[src/rtl/relogio_pkg.sv]
// Shared definitions for the clock core and its adjustment controller:
// field limits, the time-field type and the adjustment-state encoding.
package relogio_pkg;

   localparam int unsigned TIME_W = 6;

   typedef logic [TIME_W-1:0] time_t;

   localparam time_t MAX_SEG  = 6'd59;
   localparam time_t MAX_MIN  = 6'd59;
   localparam time_t MAX_HORA = 6'd23;

   typedef enum logic [1:0] {
      AJ_NORMAL   = 2'd0,
      AJ_HORAS    = 2'd1,
      AJ_MINUTOS  = 2'd2,
      AJ_SEGUNDOS = 2'd3
   } estado_ajuste_t;

   // Out-of-range load values collapse to zero so field invariants always hold.
   function automatic time_t limita(input time_t valor, input time_t maximo);
      return (valor > maximo) ? '0 : valor;
   endfunction

endpackage

[src/rtl/contador_relogio_divisor_tick.sv]
// Prescaler: divides the system clock down to a one-cycle advance enable
// every TICK_DIV running cycles; freezes on hold, restarts on clear.
module divisor_tick #(
   parameter int unsigned TICK_DIV = 100000000,
   parameter int unsigned PRESC_W  = $clog2(TICK_DIV)
) (
   input  logic clk_100MHz,
   input  logic rst,
   input  logic hold,
   input  logic clear,
   output logic en
);

   localparam logic [PRESC_W-1:0] CNT_MAX = PRESC_W'(TICK_DIV - 1);

   logic [PRESC_W-1:0] r_cnt;
   logic               w_fim;

   assign w_fim = (r_cnt == CNT_MAX);
   assign en    = w_fim & ~hold & ~clear;

   always_ff @(posedge clk_100MHz) begin
      if (rst) begin
         r_cnt <= '0;
      end else if (clear) begin
         r_cnt <= '0;
      end else if (hold) begin
         r_cnt <= r_cnt;
      end else if (w_fim) begin
         r_cnt <= '0;
      end else begin
         r_cnt <= r_cnt + 1'b1;
      end
   end

endmodule

[src/rtl/contador_relogio.sv]
// Timekeeping core: HH:MM:SS cascade advanced by the 1 Hz enable, with
// range-checked load taking priority over pause and advance.
module contador_relogio
   import relogio_pkg::*;
#(
   parameter int unsigned TICK_DIV = 100000000,
   parameter int unsigned PRESC_W  = $clog2(TICK_DIV)
) (
   input  logic              clk_100MHz,
   input  logic              rst,
   input  logic              pause,
   input  logic              load,
   input  logic [TIME_W-1:0] segundos_load,
   input  logic [TIME_W-1:0] minutos_load,
   input  logic [TIME_W-1:0] horas_load,
   output logic [TIME_W-1:0] segundos,
   output logic [TIME_W-1:0] minutos,
   output logic [TIME_W-1:0] horas,
   output logic              tick_1hz,
   output logic              dia_completo
);

   time_t r_seg;
   time_t r_min;
   time_t r_hora;
   logic  r_tick;
   logic  r_dia;

   logic  w_en;
   logic  w_seg_fim;
   logic  w_min_fim;
   logic  w_hora_fim;

   divisor_tick #(
      .TICK_DIV (TICK_DIV),
      .PRESC_W  (PRESC_W)
   ) u_divisor (
      .clk_100MHz (clk_100MHz),
      .rst        (rst),
      .hold       (pause),
      .clear      (load),
      .en         (w_en)
   );

   assign w_seg_fim  = (r_seg  == MAX_SEG);
   assign w_min_fim  = (r_min  == MAX_MIN);
   assign w_hora_fim = (r_hora == MAX_HORA);

   always_ff @(posedge clk_100MHz) begin
      if (rst) begin
         r_seg  <= '0;
         r_min  <= '0;
         r_hora <= '0;
         r_tick <= 1'b0;
         r_dia  <= 1'b0;
      end else if (load) begin
         r_seg  <= limita(segundos_load, MAX_SEG);
         r_min  <= limita(minutos_load,  MAX_MIN);
         r_hora <= limita(horas_load,    MAX_HORA);
         r_tick <= 1'b0;
         r_dia  <= 1'b0;
      end else if (w_en) begin
         // Each field only moves when every lower field wraps.
         r_seg  <= w_seg_fim ? '0 : r_seg + 1'b1;
         if (w_seg_fim) begin
            r_min <= w_min_fim ? '0 : r_min + 1'b1;
            if (w_min_fim) begin
               r_hora <= w_hora_fim ? '0 : r_hora + 1'b1;
            end
         end
         r_tick <= 1'b1;
         r_dia  <= w_seg_fim & w_min_fim & w_hora_fim;
      end else begin
         r_tick <= 1'b0;
         r_dia  <= 1'b0;
      end
   end

   assign segundos     = r_seg;
   assign minutos      = r_min;
   assign horas        = r_hora;
   assign tick_1hz     = r_tick;
   assign dia_completo = r_dia;

endmodule

[config.mk]
export PLATFORM = asap7
export DESIGN_NAME = contador_relogio
export DESIGN_NICKNAME = d
export VERILOG_FILES = /design/src/rtl/relogio_pkg.sv /design/src/rtl/contador_relogio_divisor_tick.sv /design/src/rtl/contador_relogio.sv
export SDC_FILE = /design/constraint.sdc
export NUM_CORES = 1
export LEC_CHECK = 0
export BUFFER_PORTS_ARGS = -buffer_cell BUFx4_ASAP7_75t_R
export CORE_UTILIZATION = 29
export CORNER = BC
export CTS_CLUSTER_SIZE = 14
export DETAILED_ROUTE_END_ITERATION = 7
export GPL_ROUTABILITY_DRIVEN = 0
export SYNTH_ARGS = -nofsm -noshare
export SYNTH_HDL_FRONTEND = slang
export SYNTH_SLANG_ARGS = --single-unit
[constraint.sdc]
# times in ps, capacitances in fF
create_clock -name clk_100MHz -period 330 [get_ports clk_100MHz]
set_input_delay 49.5 -clock clk_100MHz [delete_from_list [all_inputs] [get_ports clk_100MHz]]
set_output_delay 49.5 -clock clk_100MHz [all_outputs]
set_load 0.5 [all_outputs]
==> results_dict.tcl, run 1 <==
set metrics [dict create \
    outcome "finished clean" \
    syn2layout_area_growth_pct 16.71 \
    dp.cells 425 \
    synth_comb_area_leader "simple AND/OR/NAND/NOR gates" \
    synth_fa_ha_area_share_pct 0 \
    synth_area_um2 39.26 \
    die_width_um 13.64 \
    cts-buffers-inserted 5 \
    diodes 0 \
    clock_path_buffers 2 \
    required_ps 368 \
    vias 2958 \
    worstSetupEndpointType "flop" \
    fin_nets 370 \
    rsz0062_at_grt "false" \
    ys_ff_latch 47 \
    htree_num_levels 2 \
    ys.flop_type "DFFHQNx1" \
    timing.fmax_ghz 4.447 \
    grt-ovfl-total 0 \
    fin_cells 432 \
    cts_tree "built" \
    worst_slew_pin_slew_ps 90.12 \
    final_common_cell "DFFHQNx1" \
    drt_iter0_drc 34 \
    num_io_pins 42 \
    insertion_delay_ps 43 \
    post_drt_wl_per_cell_um 1.824 \
    dp_worst_setup_slack_ps 84.18 \
    hold_class "in2reg" \
    power.density_mw_per_mm2 8464 \
    route.detailed.drc 0 \
    r2r-start "u_divisor.r_cnt[0]" \
    fill_cells 612 \
    r2r-end "u_divisor.r_cnt[24]" \
    rrSetupSlack_ps 105 \
    yosysTopAreaCell "DFFHQNx1" \
    whs_ps 23.38 \
    peakVddDrop_mv 2.596 \
    grt_pass1_vias 2756 \
    yosys.area_share.simple_pct 35.54 \
    fin_ws_ps 105.1 \
    clock-skew-final_ps 2.762 \
    hold_viol 0 \
    placed_area_um2 45.17 \
    hold_end "minutos[1]" \
    clk_pin_slew_ps 19 \
    drive_gt1_share_pct 29.31 \
    fin_setup_tns_ps 0 \
    fin_area_um2 45.82 \
    slew_headroom_pct 71.84 \
    yosys_warnings 1 \
    syn_nets 332 \
    rr_worst_depth 5 \
    synth-xor-area-share_pct 2.859 \
    cts-hold-fix-buffers 0 \
    m4_usage_pct 1.706 \
    wl_m4_um 58 \
    slew_violations 0 \
    portBuffers 41 \
    total_power_mw 0.3879 \
    ctsResizeCount 0 \
    grt_busiest_layer "M2" \
    rows 42 \
    viasPerCell 6.847 \
    post_synth_main_area_contributors "DFFHQNx1 (35%), AO32x1 (5.1%), OR3x1 (4.9%)" \
    hp-start "rst" \
    yosys.area.top_type_share_pct 34.91 \
    period_minus_slack_ps 224.9 \
    cts_root_buffer "BUFx4" \
    p_leak_nw 26.14 \
    wl_um 788 \
    die_y_um 13.64 \
    cts.sinks 47 \
    ant_nets 0 \
    grt_start_max_net_pins 21 \
    first_pass_iters 3 \
    use_m3_pct 10.27 \
    grtUsagem2_pct 12.12 \
    grt_first_pass_wirelength_um 1261 \
    netlist-cell-type-count 31 \
    core_area_um2 131.0 \
    crit_arrival_ps 262 \
    die-area_um2 185.9 \
    m3_length_um 373 \
    hpwlAfterDp_um 594.3 \
    postSynth.asyncResetShare_pct 0 \
    setup.worst_path.class "reg2reg" \
    hold_depth 2 \
    grt_util_all_layers_pct 5.222 \
    synth_area_per_cell_um2 0.1267 \
    wl_m2_um 338 \
    fin_util_pct 34.97 \
    layout_common_cells "DFFHQNx1 (47), BUFx4 (46), INVx1 (31)" \
    cts_setup_buffers 0 \
    startpoint_type "flop" \
    synthCells 310 \
    synth_compound_area_share_pct 21.17 \
    fin_crit_sh_pct 68.14 \
    synth-seq-area-share_pct 34.91 \
    start_util_pct 29.96 \
    crit_fanout 8 \
    maxCapViolations 0 \
    setup_viol 0 \
]
worst max path at each step:
stage | depth (start not counted) | slack (ps) | endpoint | from
2_1_floorplan | 6 | 117 | u_divisor.r_cnt[24] | u_divisor.r_cnt[0]
6_report | 5 | 105 | u_divisor.r_cnt[24] | u_divisor.r_cnt[0]
3_3_place_gp | 6 | 86 | u_divisor.r_cnt[24] | pause
5_1_grt | 5 | 100 | u_divisor.r_cnt[24] | u_divisor.r_cnt[0]
3_5_place_dp | 6 | 84 | u_divisor.r_cnt[24] | pause
4_1_cts | 5 | 106 | u_divisor.r_cnt[24] | u_divisor.r_cnt[0]
cells in the mapped netlist (5+ instances only):
library cell  number
NOR3x1             5
AO32x1            17
OA211x2            7
OR2x2             13
NAND2x1           21
BUFx2             10
OR4x1             12
INVx1             31
AO21x1            13
OR5x1              7
DFFHQNx1          47
NOR2x1            20
XOR2x2             5
OR3x1             22
AND4x1             8
AND2x2            17
OAI21x1            8
AND3x1            19
state kept, by name (all words and copies together) (netlist names):
| signal | count |
|---|---|
| tick_1hz | 1 |
| u_divisor.r_cnt | 27 |
| horas | 6 |
| minutos | 6 |
| segundos | 6 |
| dia_completo | 1 |
metal layers:
layer	vias up	part of all wire, %
M4	21	7.4
M7	-	0
M6	0	0
M3	127	47
M2	1609	43
M1	1201	-
M5	0	2.2
power by group:
part / internal, mW / switching [mW]
combinational: 0.0286 / 0.0241
sequential: 0.219 / 0.00622
clock: 0.0421 / 0.0682
worst max-delay path: stages (launching register included):
cell,delay (ps)
DFFHQNx1,50
OR4x1,50
OR3x1,39
OR4x1,37
XOR2x2,27
AND2x2,14
kinds of logic after synthesis:
kind of cell    Yosys count
compound gates           66
simple gates            148
flops                    47
buf+inv                  42
xor+xnor                  7
area by class of cell:
class	instances	area, µm²	area share (%)
multi-input combinational	221	23.39	51.03
sequential	47	13.71	29.91
timing repair buffer	42	4.272	9.322
tap	84	2.449	5.345
inverter	31	1.356	2.959
clock buffer	6	0.5832	1.273
clock inverter	1	0.07290	0.1591
No activity file was read; power rests on OpenSTA's default activity.
==> run 2: changes to the inputs <==
==> constraint.sdc (replaced) <==
# times in ps, capacitances in fF
create_clock -name clk_100MHz -period 200 [get_ports clk_100MHz]
set_input_delay 30 -clock clk_100MHz [delete_from_list [all_inputs] [get_ports clk_100MHz]]
set_output_delay 30 -clock clk_100MHz [all_outputs]
set_load 0.5 [all_outputs]
==> run 2 against run 1 <==
- sequential cell count is the same
- utilization grew 3.4 points
- clock skew grew 1.1 ps
- clock-buffer cell count grew 1
- register-to-register slack lost 110 ps
- sequential power grew 64%
- critical endpoint is now u_divisor.r_cnt[14]
==> results_dict.tcl, run 2 (synthesis results as in run 1) <==
set metrics [dict create \
    num_io_pins 42 \
    crit_fanout 6 \
    die_y_um 13.64 \
    setup_viol 0 \
    route.detailed.drc 0 \
    rows 42 \
    fin_crit_sh_pct 99.97 \
    start_util_pct 29.96 \
    peakVddDrop_mv 3.997 \
    insertion_delay_ps 44 \
    fill_cells 627 \
    clkPwrFrac_pct 31.9 \
    fin_area_um2 50.23 \
    syn2layout_area_growth_pct 27.92 \
    largest_reg_flops 27 \
    drive_gt1_share_pct 38.58 \
    grt-ovfl-total 0 \
    hpwlAfterDp_um 642.8 \
    post_drt_wl_per_cell_um 1.732 \
    die_width_um 13.64 \
    fin_cells 478 \
    cts-buffers-inserted 5 \
    clk_pin_slew_ps 21 \
    hold_class "in2reg" \
    worst_slew_pin_slew_ps 92.34 \
    wl_um 828 \
    slew_violations 0 \
    grt_pass1_vias 2957 \
    outcome "finished clean" \
    p_sw_share_pct 23.85 \
    total_power_mw 0.6819 \
    slew_headroom_pct 71.15 \
    cts.sinks 47 \
    rsz0062_at_grt "true" \
    layout_common_cells "BUFx4 (46), DFFHQNx1 (46), BUFx3 (45)" \
    regMostFlops "u_divisor.r_cnt" \
    multiInputGateArea_um2 23.43 \
    rr_worst_depth 5 \
    clock_path_buffers 2 \
    placed_area_um2 48.81 \
    p_sw_mw 0.1626 \
    regArea_um2 13.72 \
    timing.fmax_ghz 5.002 \
    core_area_um2 131.0 \
    hold_viol 0 \
    worstSetupEndpointType "flop" \
    dp.cells 465 \
    viasPerCell 6.590 \
    cts_tree "built" \
    htree_num_levels 2 \
    period_minus_slack_ps 199.9 \
    grt_util_all_layers_pct 5.524 \
    grt_start_max_net_pins 21 \
    diodes 0 \
    setup.worst_path.class "reg2reg" \
    clock-skew-final_ps 3.846 \
    ant_nets 0 \
    crit_arrival_ps 235 \
    startpoint_type "flop" \
    internal_power_mw 0.5192 \
    pwr-share-seq_pct 54.2 \
    cts_root_buffer "BUFx4" \
    power.share.combinational_pct 13.9 \
    vias 3150 \
    portBuffers 41 \
    first_pass_iters 3 \
    p_leak_nw 33.00 \
    hold_depth 2 \
    power.density_mw_per_mm2 13580 \
    maxCapViolations 0 \
    grt_first_pass_wirelength_um 1349 \
    die-area_um2 185.9 \
    required_ps 235 \
    drt_iter0_drc 71 \
    fin_nets 416 \
]
run 2: timing repair:
action | 4_1_cts | 5_1_grt
pin swaps | 1 | 0
hold buffers | 0 | 0
gates resized for setup | 0 | 2
setup endpoints to repair | 1 | 9
gates cloned | 0 | 0
setup buffers | 0 | 6
hold endpoints to repair | 0 | 0
run 2: metal layers:
layer	GRT usage, %	wire [µm]
M6	0	0
M5	1.097	16
M2	12.35	335
M3	11.66	413
M7	0	0
M4	1.531	63
run 2: layout make-up:
type,count,share of cell area [%]
clock buffers,7,1.713
inverters,31,2.700
multi-input cells,221,46.65
flip-flops and latches,47,27.31
well taps,84,4.877
repair buffers,88,16.75
run 2: worst max-delay path: stages, from the launching register on:
cell      delay, ps
DFFHQNx1         46
OR4x1            29
OR5x1            46
OR3x1            30
XOR2x2           25
AND2x2           14
run 2: power by group through the flow:
| stage | Clock, mW | Combinational, mW | Sequential (mW) |
|---|---|---|---|
| after floorplan | 0 | 0.0561 | 0.383 |
| after global placement | 0 | 0.0948 | 0.384 |
| after detailed placement | 0 | 0.0950 | 0.384 |
| after CTS | 0.222 | 0.0953 | 0.370 |
| after global routing | 0.232 | 0.0990 | 0.370 |
| final | 0.217 | 0.0947 | 0.370 |
run 2: final timing paths:
check,start,endpoint,slack (ps)
setup / recovery,u_divisor.r_cnt[5],u_divisor.r_cnt[14],0.06
hold / removal,rst,minutos[1],3
setup reg to reg,u_divisor.r_cnt[5],u_divisor.r_cnt[14],0.06
hold reg to reg,u_divisor.r_cnt[21],u_divisor.r_cnt[21],41
run 2: through the flow:
stage / utilization (%) / setup TNS, ps / setup slack (ps) / hold slack (ps)
after CTS: 37.91 / 0 / 0.8652 / 3.257
after floorplan: - / -29.29 / -10.71 / 36.84
after global placement: 37.25 / -19.75 / -6.782 / 40.31
after global routing: 38.33 / -8.491 / -4.749 / 2.920
after detailed placement: 37.25 / -32.17 / -8.208 / 40.99
final: 38.33 / 0 / 0.06029 / 3.308
==> run 3: changes to the inputs <==
--- a/config.mk
+++ b/config.mk
@@ -5,6 +5,7 @@
 export SDC_FILE = /design/constraint.sdc
 export NUM_CORES = 1
 export LEC_CHECK = 0
+export ABC_AREA = 1
 export BUFFER_PORTS_ARGS = -buffer_cell BUFx4_ASAP7_75t_R
 export CORE_UTILIZATION = 29
 export CORNER = BC
==> run 3 against run 2 <==
- wire length grew 2.3%
- clock-buffer cell count shrank 1
- power grew 3.5%
- clock skew shrank 0.65 ps
- maximum frequency grew 4.7%
- combinational power grew 24%
- critical path type unchanged
- highest routed layer unchanged
==> results_dict.tcl, run 3 <==
set metrics [dict create \
    required_ps 237 \
    outcome "finished clean" \
    setup_viol 0 \
    grt_pass1_vias 3073 \
    yosysMostFrequentCell "INVx1" \
    yosysTopAreaCell "DFFHQNx1" \
    p_leak_nw 34.58 \
    cts_root_buffer "BUFx4" \
    postSynth.asyncResetShare_pct 0 \
    fin_nets 474 \
    hp-start "rst" \
    grt_first_pass_wirelength_um 1409 \
    regArea_um2 13.71 \
    die_y_um 14.62 \
    grt_util_all_layers_pct 4.993 \
    drive_gt1_share_pct 30.24 \
    r2r-start "u_divisor.r_cnt[6]" \
    rows 46 \
    wl_um 847 \
    grt-ovfl-total 0 \
    diodes 0 \
    start_util_pct 29.57 \
    syn2layout_area_growth_pct 20.13 \
    p_sw_mw 0.1905 \
    clkPwrFrac_pct 31.9 \
    rrSetupSlack_ps 9 \
    crit_path_top_delay_cell "DFFHQNx1" \
    first_pass_iters 3 \
    viasPerCell 5.732 \
    rsz0062_at_grt "false" \
    largest_reg_flops 27 \
    yosys-top-cells-count "INVx1 (60), NAND2x1 (51), DFFHQNx1 (47)" \
    synth_area_per_cell_um2 0.1194 \
    period_minus_slack_ps 191.0 \
    regMostFlops "u_divisor.r_cnt" \
    crit_family "simple AND/OR/NAND/NOR gates" \
    num_io_pins 42 \
    core_area_um2 156.3 \
    cp_num_buf_inv 1 \
    cp_cell_sequence "NOR2x1 > NAND2x1 > NOR2x1 > NAND2x1 > INVx2 > NAND2x1 > AND2x2 > OA21x2" \
    peakVddDrop_mv 2.838 \
    fin_crit_sh_pct 95.50 \
    dp.cells 534 \
    slew_violations 0 \
    internal_power_mw 0.5151 \
    clk_pin_slew_ps 22 \
    cts.sinks 47 \
    ys.flop_type "DFFHQNx1" \
    die-area_um2 213.8 \
    syn_nets 409 \
    hold_depth 2 \
    portBuffers 41 \
    slew_headroom_pct 81.22 \
    post_drt_wl_per_cell_um 1.554 \
    clock-skew-final_ps 3.199 \
    post_synth_main_area_contributors "DFFHQNx1 (30%), NAND2x1 (9.7%), NOR2x1 (8.5%)" \
    placed_area_um2 54.21 \
    fin_setup_tns_ps 0 \
    rr_worst_depth 8 \
    vias 3124 \
    final_common_cell "INVx1" \
    worstSetupEndpointType "flop" \
    clock_path_buffers 2 \
    crit_arrival_ps 228 \
    r2r-end "u_divisor.r_cnt[18]" \
    p_sw_share_pct 27.00 \
    power.share.combinational_pct 16.5 \
    netlist-cell-type-count 34 \
    fill_cells 779 \
    synth-seq-area-share_pct 29.66 \
    crit_top_cell "NAND2x1" \
    hold_viol 0 \
    startpoint_type "flop" \
    power.density_mw_per_mm2 12710 \
    setup.worst_path.class "reg2reg" \
    layout_common_cells "INVx1 (60), NAND2x1 (51), DFFHQNx1 (47)" \
    cts_tree "built" \
    maxCapViolations 0 \
    multiInputGateArea_um2 28.45 \
    fin_area_um2 55.51 \
    pwr-share-seq_pct 51.6 \
    hold_class "in2reg" \
    worst_slew_pin_slew_ps 60.09 \
    ys_ff_latch 47 \
    ant_nets 0 \
    crit_fanout 6 \
    grt_start_max_net_pins 16 \
    fin_cells 545 \
    synthCells 387 \
    hpwlAfterDp_um 716.9 \
    insertion_delay_ps 44 \
    route.detailed.drc 0 \
    htree_num_levels 2 \
    cts-buffers-inserted 5 \
    max_stage_delay_ps 46 \
    hold_end "segundos[3]" \
    timing.fmax_ghz 5.236 \
    drt_iter0_drc 40 \
    yosys_warnings 1 \
    yosys.area.top_type_share_pct 29.66 \
    synth_area_um2 46.20 \
    die_width_um 14.62 \
]
run 3: cell types whose count changed in the layout (fill, tap and decap cells not counted), sizes merged, moves of 7 or more:
cell   previous run  this run
AO32             17         1
INV              31        68
OR3              22         3
AOI21             3        29
NAND2            21        57
BUF              95        74
NOR2             20        52
OAI21             8        27
OR4              12         3
OR2              13         3
OR5               7         0
run 3: kinds of logic after synthesis:
group / share of synthesized area, %
and+or+nand+nor: 36.86
xor gates and xnor gates: 3.124
buffers and inverters: 8.772
DFF: 29.66
AOI/OAI and AO/OA: 21.58
run 3: power by group through the flow:
stage | clock network, mW | registers, mW | logic (mW)
5_1_grt | 0.239 | 0.364 | 0.123
6_report | 0.225 | 0.364 | 0.117
2_1_floorplan | 0 | 0.380 | 0.0765
3_5_place_dp | 0 | 0.378 | 0.117
3_3_place_gp | 0 | 0.378 | 0.117
4_1_cts | 0.231 | 0.364 | 0.117
run 3: worst max-delay path by stage:
stage,start,endpoint,slack [ps],depth (start not counted)
floorplan,u_divisor.r_cnt[10],segundos[5],13,9
global placement,u_divisor.r_cnt[6],u_divisor.r_cnt[20],7,6
detailed placement,segundos[1],minutos[0],5,7
CTS,segundos[1],minutos[1],4,7
global route,u_divisor.r_cnt[6],minutos[2],0.3,9
finish,u_divisor.r_cnt[6],u_divisor.r_cnt[18],9,8
run 3: final cells by class:
type | instances | area share, %
clock inverters | 2 | 0.3152
multi-input cells | 264 | 51.25
flip-flops and latches | 47 | 24.69
repair buffers | 68 | 12.11
inverters | 66 | 5.464
well taps | 92 | 4.833
clock buffers | 6 | 1.340
run 3: layer usage:
layer | GRT usage, % | wire length (µm)
M2 | 11.55 | 365
M3 | 10.28 | 418
M4 | 1.284 | 44
M5 | 0.9697 | 18
M6 | 0 | 0
M7 | 0 | 0
run 3: timing repair:
action,in CTS,in global routing
setup endpoints to repair,0,10
setup buffers,0,3
hold buffers,0,0
gates resized for setup,0,0
run 3: metrics by stage:
step	utilization, %	power (mW)	setup WS (ps)	hold WS (ps)
5_1_grt	35.52	0.7264	0.3178	3.063
3_5_place_dp	34.69	0.4953	4.565	36.76
4_1_cts	35.28	0.7122	4.302	2.596
6_report	35.52	0.7057	9.004	3.576
3_3_place_gp	34.69	0.4949	6.521	36.37
2_1_floorplan	-	0.4561	12.85	35.18
